<file path="src/rtl/sipo_stream_packer.sv">
// Serial-in/parallel-out stream packer: DEPTH words of WORD_W bits form one frame, with a
// backpressured output holding register. Define SIPO_FLUSH_EN to add the partial-frame flush port.
module sipo_stream_packer #(
   parameter int unsigned WORD_W = 8,
   parameter int unsigned DEPTH  = 8,
   localparam int unsigned CNT_W = $clog2(DEPTH + 1)
) (
   input  logic                    clk,
   input  logic                    rst,
   input  logic                    in_valid,
   output logic                    in_ready,
   input  logic [WORD_W-1:0]       in_data,
   input  logic                    msb_first,
`ifdef SIPO_FLUSH_EN
   input  logic                    flush,
`endif
   output logic                    out_valid,
   input  logic                    out_ready,
   output logic [DEPTH*WORD_W-1:0] out_data,
   output logic [CNT_W-1:0]        out_words,
   output logic [CNT_W-1:0]        fill_cnt,
   output logic                    frame_done
);

   localparam logic [CNT_W-1:0] Full = CNT_W'(DEPTH);

   logic [WORD_W-1:0]       shift_q [DEPTH];
   logic [CNT_W-1:0]        fill_q;
   logic                    order_q;
   logic                    out_valid_q;
   logic [DEPTH*WORD_W-1:0] out_data_q;
   logic [CNT_W-1:0]        out_words_q;
   logic                    frame_done_q;

   logic                    accept;
   logic                    slot_free;
   logic                    cur_msb;
   logic [CNT_W-1:0]        cnt_after;
   logic                    flush_go;
   logic                    xfer;
   logic [WORD_W-1:0]       word;
   logic [DEPTH*WORD_W-1:0] frame;

   assign in_ready  = (fill_q != Full);
   assign accept    = in_valid && in_ready;
   assign slot_free = !out_valid_q || out_ready;
   assign cnt_after = fill_q + CNT_W'(accept);
   // Order is latched on word 0; until then the live input decides.
   assign cur_msb   = (fill_q == '0) ? msb_first : order_q;

`ifdef SIPO_FLUSH_EN
   assign flush_go = flush && slot_free && (fill_q != '0);
`else
   assign flush_go = 1'b0;
`endif

   assign xfer = (slot_free && (cnt_after == Full)) || flush_go;

   // Assemble the outgoing frame, including a word accepted this cycle; unfilled slots stay zero.
   always_comb begin
      frame = '0;
      word  = '0;
      for (int unsigned i = 0; i < DEPTH; i++) begin
         word = (accept && (fill_q == CNT_W'(i))) ? in_data : shift_q[i];
         if (CNT_W'(i) < cnt_after) begin
            if (cur_msb) begin
               frame[(DEPTH-1-i)*WORD_W +: WORD_W] = word;
            end else begin
               frame[i*WORD_W +: WORD_W] = word;
            end
         end
      end
   end

   always_ff @(posedge clk) begin
      if (rst) begin
         fill_q       <= '0;
         order_q      <= 1'b0;
         out_valid_q  <= 1'b0;
         out_data_q   <= '0;
         out_words_q  <= '0;
         frame_done_q <= 1'b0;
         for (int unsigned i = 0; i < DEPTH; i++) begin
            shift_q[i] <= '0;
         end
      end else begin
         frame_done_q <= xfer;
         if (accept && (fill_q == '0)) begin
            order_q <= msb_first;
         end
         for (int unsigned i = 0; i < DEPTH; i++) begin
            if (accept && (fill_q == CNT_W'(i))) begin
               shift_q[i] <= in_data;
            end
         end
         if (xfer) begin
            out_data_q  <= frame;
            out_words_q <= cnt_after;
            out_valid_q <= 1'b1;
            fill_q      <= '0;
         end else begin
            fill_q <= cnt_after;
            if (out_ready) begin
               out_valid_q <= 1'b0;
            end
         end
      end
   end

   assign out_valid  = out_valid_q;
   assign out_data   = out_data_q;
   assign out_words  = out_words_q;
   assign fill_cnt   = fill_q;
   assign frame_done = frame_done_q;

endmodule

</file>
<file path="config.mk">
export PLATFORM = asap7
export DESIGN_NAME = sipo_stream_packer
export DESIGN_NICKNAME = d
export VERILOG_FILES = /design/src/rtl/sipo_stream_packer.sv
export SDC_FILE = /design/constraint.sdc
export NUM_CORES = 1
export LEC_CHECK = 0
export ABC_AREA = 0
export BUFFER_PORTS_ARGS = -buffer_cell BUFx3_ASAP7_75t_R
export CORE_UTILIZATION = 35
export CORNER = TC
export CTS_CLUSTER_DIAMETER = 30
export DETAILED_ROUTE_END_ITERATION = 7
export HOLD_SLACK_MARGIN = 5.0
export PLACE_DENSITY_LB_ADDON = 0.3
export SLEW_MARGIN = 5
export SYNTH_ARGS = -nofsm -noshare
export SYNTH_HDL_FRONTEND = slang
export SYNTH_SLANG_ARGS = --single-unit
export TNS_END_PERCENT = 100
</file>
<file path="constraint.sdc">
# times in ps, capacitances in fF
create_clock -name clk -period 310 [get_ports clk]
set_input_delay 62 -clock clk [delete_from_list [all_inputs] [get_ports clk]]
set_output_delay 62 -clock clk [all_outputs]
set_load 0.5 [all_outputs]
</file>
=== Yosys cells after proc, flatten, opt, wreduce, memory -nomap -nowiden ===
Memory sizes are Yosys's and may differ from the RTL's.
Cells that the tools add are included.
Widths: inputs -> output; s select.

* Register bits: 75
* Bits in writable memories: 64
* Input bits: 13
* Memories kept: 1

{| class="wikitable"
|+ Memory list
! name !! words !! bits a word !! read ports !! clocked after Yosys merged registers in !! wr ports !! line !! RTL
|-
| shift_q || 8 || 8 || 8 || 0 || 8 || 27 || <nowiki>logic [WORD_W-1:0] shift_q [DEPTH];</nowiki>
|}

* Add/subtract/negate cells: 1
* Order comparisons: 8
* Equal/unequal tests: 9
* Multiplexer cells: 75
* Bitwise logic cells: 8
* Reductions and logical operators: 15

{| class="wikitable"
|+ Operator list
! operator !! number
|-
| $mux 8 || 44
|-
| $mux 16 || 2
|-
| $mux 1 || 29
|-
| $eq 4x3->1 const B || 4
|-
| $lt 3x4->1 const A || 4
|-
| $logic_and 1x1->1 || 10
|-
| $eq 4x2->1 const B || 2
|-
| $lt 1x4->1 const A || 2
|-
| $lt 2x4->1 const A || 2
|-
| $or 1x1->1 || 8
|-
| $add 4x1->4 || 1
|-
| $eq 4x1->1 const B || 1
|-
| $eq 4x4->1 const B || 1
|-
| $logic_not 4->1 || 1
|-
| $ne 4x4->1 const B || 1
|-
| $reduce_bool 2->1 || 1
|-
| $reduce_or 2->1 || 1
|-
| $logic_not 1->1 || 1
|-
| $logic_or 1x1->1 || 1
|}

=== Longest topological paths before layout ===
Gate-level depths: netlist of run 1.

* Depth in word-level cells: 8
* Depth in mapped cells: 10
* Gate-level depth less buffers: 6

=== Worst setup path after synthesis of run 1 ===
No wires, ideal clock.

* Path kind: register to register
* From: register fill_q[0] (netlist: fill_cnt[0])
* To: register out_data_q[46] (netlist: out_data[46])
* Arrival time: 303.5 ps
* Slack: -11.2 ps
* Stages on the path, launching flop included: 10
* Buffers on the path: 3
* Cell sequence: DFFHQNx1 -> BUFx6f -> XOR2x1 -> AO31x2 -> AND5x2 -> AND3x2 -> BUFx6f -> BUFx12f -> AO22x2 -> AO21x2

* Cells in the longest elaborated chain, start to end: 8
* Elaborated cells between the ends (all ways): 19
* Those cells by class: add/sub (1); order compare (2); eq/ne (4); mux (7); reduce/logical (5)

{| class="wikitable"
|+ RTL lines
! what !! line !! RTL
|-
| start, declared || 28 || <nowiki>logic [CNT_W-1:0] fill_q;</nowiki>
|-
| start signal, assigned || 102 || <nowiki>fill_q <= cnt_after;</nowiki>
|-
| parallel branches: the longest is 8 deep, another holds $add 4x1->4 || - ||
|-
| end signal, assigned || 97 || <nowiki>out_data_q <= frame;</nowiki>
|-
| end, declared || 31 || <nowiki>logic [DEPTH*WORD_W-1:0] out_data_q;</nowiki>
|}

Parallel ways; which one is timed is not known.
A chain may end at the register's enable or synchronous reset.

=== Final worst setup path of run 1 ===
* From: register fill_q[0] (netlist: fill_cnt[0])
* To: register out_data_q[28] (netlist: out_data[28])

* Cells in the longest elaborated chain, start to end: 8
* Elaborated cells between the ends (all ways): 19
* Those cells by class: add/sub (1); order compare (2); eq/ne (4); mux (7); reduce/logical (5)

{| class="wikitable"
|+ RTL lines
! what
|-
| parallel branches: the longest is 8 deep, another holds $add 4x1->4
|}

Parallel ways; which one is timed is not known.

==> flow_summary.json, run 1 <==
{
  "leakage_nw": 116,
  "yosysTopAreaCellShare_pct": 46.0,
  "worstPathCellList": "BUFx3, OA31x2, OA211x2, AND3x1, NOR2x1, BUFx10, AO222x2",
  "yosys_warnings": 1,
  "diodes": 0,
  "grt_usage_pct": 6.77,
  "utilization_pct": 43.0,
  "finalCriticalPeriod_ps": 317,
  "grt_max_degree": 51,
  "crit_path_start_kind": "register",
  "status": "complete, but fails checks",
  "ys.flop_type": "DFFHQNx1",
  "rows": 58,
  "hold_violations": 0,
  "hold_ws_ps": 10.9,
  "min_path_type": "in2reg",
  "ys_seq_area_share_pct": 46.0,
  "die_y_um": 17.9,
  "fin_cells": 880,
  "syn_area_per_cell_um2": 0.137,
  "root_buffer": "BUFx4",
  "cp_slowest_cell": "DFFHQNx2",
  "p_sw_mw": 0.271,
  "area_delta_synth_final_pct": 20.9,
  "final_cell_mix": "138 x DFFHQNx1, 118 x BUFx3, 81 x AND2x2",
  "critPathCaptureType": "register",
  "intPower_mw": 0.906,
  "grt_overflow": 0,
  "critical_path.max_stage_delay_ps": 75,
  "path_buf_inv": 2,
  "first_global_vias": 5529,
  "clock_power_share_pct": 42.9,
  "drive_above_1_share_pct": 45.9,
  "synthCells": 644,
  "coreArea_um2": 248,
  "syn_nets": 657,
  "grt_pass1_wl_mm": 2.79,
  "report.final.slew_viol_count": 0,
  "dp_hpwl_mm": 1.26,
  "tns_ps": -61.9,
  "postRouteAntennaNets": 0,
  "power.density_nw_per_um2": 11000,
  "drt_wl_total_mm": 1.78,
  "synthTopCellsByArea": "DFFHQNx1 46%, AND2x2 8.1%, NAND2x1 6.8%",
  "fin_area_um2": 107,
  "critPathTopFamily": "compound AO/OA/AOI/OAI gates",
  "power.total_mw": 1.18,
  "fin_crit_sh_pct": 102,
  "place.gp.congestion": 0.547,
  "setup_viol": 19,
  "ys_ff_latch": 139,
  "syn_area_um2": 88.2,
  "swShare_pct": 23.0,
  "violations": "negative setup slack",
  "cap_violations": 0,
  "skew_ps": 5.64,
  "irDropWorstVdd_mv": 4.01,
  "io_buffers": 87,
  "final_common_cell": "DFFHQNx1",
  "nets": 765,
  "comb_power_share_pct": 10.2,
  "vias_per_cell": 6.79,
  "routedWlPerCell_um": 2.02,
  "die_w_um": 17.9,
  "yosys.area.top_type": "DFFHQNx1",
  "arrival_ps": 392,
  "num_vias": 5973,
  "required_ps": 385,
  "cts_tree": "built",
  "cts_sinks": 139,
  "relSlewSlack_pct": 58.0,
  "async_flop_share_pct": 0,
  "pwr-share-seq_pct": 46.9,
  "dp.cells": 835,
  "rsz0062_at_grt": "yes",
  "max_freq_mhz": 3160,
  "fin_ws_ps": -6.86,
  "placed_area_um2": 99.2,
  "firstDrtPassIters": 4,
  "cts.htree.levels": 4,
  "place_ws_ps": -11.4,
  "drt_iter0_markers": 132,
  "numCtsBuffers": 17,
  "path_clk_slew_ps": 15,
  "drc_errors": 0,
  "clk_latency_ps": 83,
  "dieArea_um2": 320,
  "tightest_slew_ps": 134,
  "critPathKind": "reg2reg",
  "cts.path.max_buffers": 2,
  "ys_types": 38,
  "crit_fanout": 35,
  "initial_core_util_pct": 35.6,
  "boundaryPins": 88
}
## path summary, 6_finish.rpt
kind                                to  cells after the start                       from  slack [ps]
max          out_data[28]$_SDFFE_PP0P_                      7     fill_cnt[0]$_SDFF_PP0_          -7
min               order_q$_SDFFE_PP0P_                      2                  msb_first          11
max reg2reg  out_data[28]$_SDFFE_PP0P_                      7     fill_cnt[0]$_SDFF_PP0_          -7
min reg2reg  out_data[61]$_SDFFE_PP0P_                      2  out_data[61]$_SDFFE_PP0P_          64
## sequential cells by signal, summed over array words and instances (netlist names)
register	cells
out_data	64
frame_done	1
fill_cnt	4
order_q	1
out_words	4
shift_q	64
out_valid	1
## synth_stat cells (2+ instances only)
cell type	n
INVx1	73
OA21x2	48
AO32x1	16
AO31x2	2
NAND2x1	69
DFFHQNx1	139
OR5x1	2
OAI21x1	12
AND2x2	82
NOR2x1	27
AO222x2	8
AO22x2	2
AO21x1	21
BUFx6f	8
AO22x1	12
BUFx3	8
BUFx2	36
OA211x2	2
AND3x1	5
OAI22x1	16
INVx2	4
OR3x1	7
OR4x1	2
AO221x1	26
AND4x1	2
AO21x2	3
## cell type report
cell class	instances	area, um^2
Timing Repair Buffer	143	14.3
Inverter	77	3.44
Clock buffer	27	4.71
Clock inverter	4	0.292
Tap cell	116	3.38
Multi-Input combinational cell	374	40.0
Fill cell	1186	141
Sequential cell	139	40.5
## per-layer routing
metal  wire length, um  part of all wire, %  GRT usage (%)
M3                 828                   47           12.9
M2                 763                   43           15.8
M7                   0                    0              0
M4                 135                  7.6           2.56
M6                   0                    0              0
M5                  49                  2.8           1.95
## kinds of logic after synthesis
group | count (synthesis) | share of synthesized area [%]
DFF | 139 | 46.0
AOI/OAI and AO/OA | 171 | 23.7
xor gates and xnor gates | 1 | 0.198
and+or+nand+nor | 202 | 20.7
buffers and inverters | 131 | 9.40
## power groups by stage
stage               sequential (mW)  clock, mW  combinational [mW]
global placement              0.568          0               0.111
floorplan                     0.567          0              0.0893
finish                        0.552      0.505               0.120
CTS                           0.552      0.512               0.116
detailed placement            0.568          0               0.112
global route                  0.551      0.531               0.126
## what timing repair did
| item | in CTS | in global routing |
|---|---|---|
| setup buffers | 6 | 5 |
| gates resized for setup | 6 | 26 |
| cloned | 0 | 2 |
| pin swaps | 2 | 7 |
| setup endpoints to repair | 58 | 65 |
| hold buffers | 0 | 1 |
| hold endpoints to repair | 0 | 1 |
Power figures use the tool's default switching activity.
==> run 2: changes to the inputs <==
- PLACE_DENSITY: not set -> 0.68
- PLACE_DENSITY_LB_ADDON: 0.3 -> not set
==> flow_summary.json, run 2 (synthesis gave the netlist of run 1 again) <==
{
  "status": "complete, but fails checks",
  "violations": "negative setup slack",
  "worstPathCellList": "INVx2, AO31x2, OA211x2, AND3x1, NOR2x2, BUFx6f, AO222x2",
  "fin_crit_sh_pct": 102,
  "diodes": 0,
  "relSlewSlack_pct": 60.5,
  "drc_errors": 0,
  "grt_use_m3_pct": 11.4,
  "rows": 58,
  "skew_ps": 8.03,
  "cap_violations": 0,
  "drive_above_1_share_pct": 43.2,
  "final_cell_mix": "139 x DFFHQNx1, 116 x BUFx3, 82 x AND2x2",
  "endpoint": "out_data[40]$_SDFFE_PP0P_",
  "power.density_nw_per_um2": 11900,
  "nets": 761,
  "power.total_mw": 1.27,
  "clk_latency_ps": 86,
  "grt_overflow": 0,
  "critPathCaptureType": "register",
  "required_ps": 385,
  "tightest_slew_ps": 127,
  "rsz0062_at_grt": "yes",
  "place_ws_ps": -12.2,
  "place.gp.congestion": 0.528,
  "r2r_slack_ps": -6,
  "critical_path.max_stage_delay_ps": 70,
  "die_y_um": 17.9,
  "final-seq-area_um2": 40.5,
  "die_w_um": 17.9,
  "drt_iter0_markers": 129,
  "placed_area_um2": 99.2,
  "leakage_nw": 115,
  "cts_sinks": 139,
  "crit_path_start_kind": "register",
  "cts.htree.levels": 4,
  "cts.path.max_buffers": 2,
  "firstDrtPassIters": 3,
  "utilization_pct": 43.0,
  "coreArea_um2": 248,
  "report.final.slew_viol_count": 0,
  "numCtsBuffers": 17,
  "crit_path_start": "fill_cnt[3]$_SDFF_PP0_",
  "hold_violations": 0,
  "initial_core_util_pct": 35.6,
  "r2r_cells": 7,
  "io_buffers": 87,
  "path_clk_slew_ps": 15,
  "cts_tree": "built",
  "finalCriticalPeriod_ps": 316,
  "cp_slowest_cell": "DFFHQNx1",
  "postRouteAntennaNets": 0,
  "boundaryPins": 88,
  "min_path_type": "in2reg",
  "num_vias": 5725,
  "gr-max-usage-layer": "M2",
  "use_m2_pct": 15.9,
  "setup_viol": 23,
  "r2r-end": "out_data[40]$_SDFFE_PP0P_",
  "grt_pass1_wl_mm": 2.63,
  "multi_input_area_um2": 39.6,
  "first_global_vias": 5056,
  "fin_area_um2": 107,
  "area_delta_synth_final_pct": 20.8,
  "critPathKind": "reg2reg",
  "fin_ws_ps": -5.90,
  "irDropWorstVdd_mv": 4.48,
  "crit_fanout": 11,
  "final_common_cell": "DFFHQNx1",
  "dieArea_um2": 320,
  "arrival_ps": 391,
  "tns_ps": -53.7,
  "r2r_start": "fill_cnt[3]$_SDFF_PP0_",
  "nFillCells": 1165,
  "vias_per_cell": 6.53,
  "root_buffer": "BUFx4",
  "routedWlPerCell_um": 1.92,
  "grt.m4_usage_pct": 2.14,
  "drt_wl_total_mm": 1.68,
  "max_freq_mhz": 3170,
  "grt_max_degree": 51,
  "dp_hpwl_mm": 1.19,
  "grt_usage_pct": 6.39
}
-- run 2: how the worst min path moves through the flow --
stage          slack [ps]                   endpoint  depth (start not counted)                       from
2_1_floorplan          63  out_data[56]$_SDFFE_PP0P_                          2  out_data[56]$_SDFFE_PP0P_
3_3_place_gp           64  out_words[2]$_SDFFE_PP0P_                          2  out_words[2]$_SDFFE_PP0P_
3_5_place_dp           64  out_data[60]$_SDFFE_PP0P_                          2  out_data[60]$_SDFFE_PP0P_
4_1_cts                 7       order_q$_SDFFE_PP0P_                          2                  msb_first
5_1_grt                14   shift_q[1][25]$_DFFE_PP_                          3                 in_data[1]
6_report               17   shift_q[1][28]$_DFFE_PP_                          3                 in_data[4]
-- run 2: what timing repair did --
action	4_1_cts	5_1_grt
endpoints found under the setup margin	36	67
pin swaps	0	1
gates cloned	0	3
hold endpoints to repair	1	1
hold buffers	1	1
resized for setup	1	8
setup buffers	3	2
-- run 2: routing by layer --
layer	part of all wire [%]	vias to the layer above	wire [um]
M3	45	240	754
M6	0	0	0
M2	46	3061	766
M7	0	-	0
M1	-	2368	-
M4	6.7	56	113
M5	2.9	0	49
-- run 2: cell type report --
| type | instances | share of cell area [%] |
|---|---|---|
| Timing Repair Buffer | 139 | 12.7 |
| Sequential cell | 139 | 38.0 |
| Tap cell | 116 | 3.17 |
| Inverter | 77 | 3.21 |
| Multi-Input combinational cell | 374 | 37.2 |
| Clock buffer | 27 | 5.36 |
| Clock inverter | 5 | 0.369 |
-- run 2: power by group --
group	internal (mW)	switching, mW	leakage, nW
clock network	0.389	0.212	9.01
logic	0.0487	0.0650	75.0
registers	0.547	0.00361	30.5
total	0.985	0.281	115
-- run 2: stage by stage --
step,hold WS [ps],cells
floorplan,62.9,644
global placement,64.2,835
detailed placement,64.1,835
CTS,6.99,871
global route,14.3,877
finish,17.4,877
-- run 2: worst max-delay path, delay by kind of cell (launching register included) --
kind	cells	cell delay (ps)
AO/OA/AOI/OAI	3	112
AND/OR/NAND/NOR	2	59
flip-flops	1	70
buffers and inverters	2	58
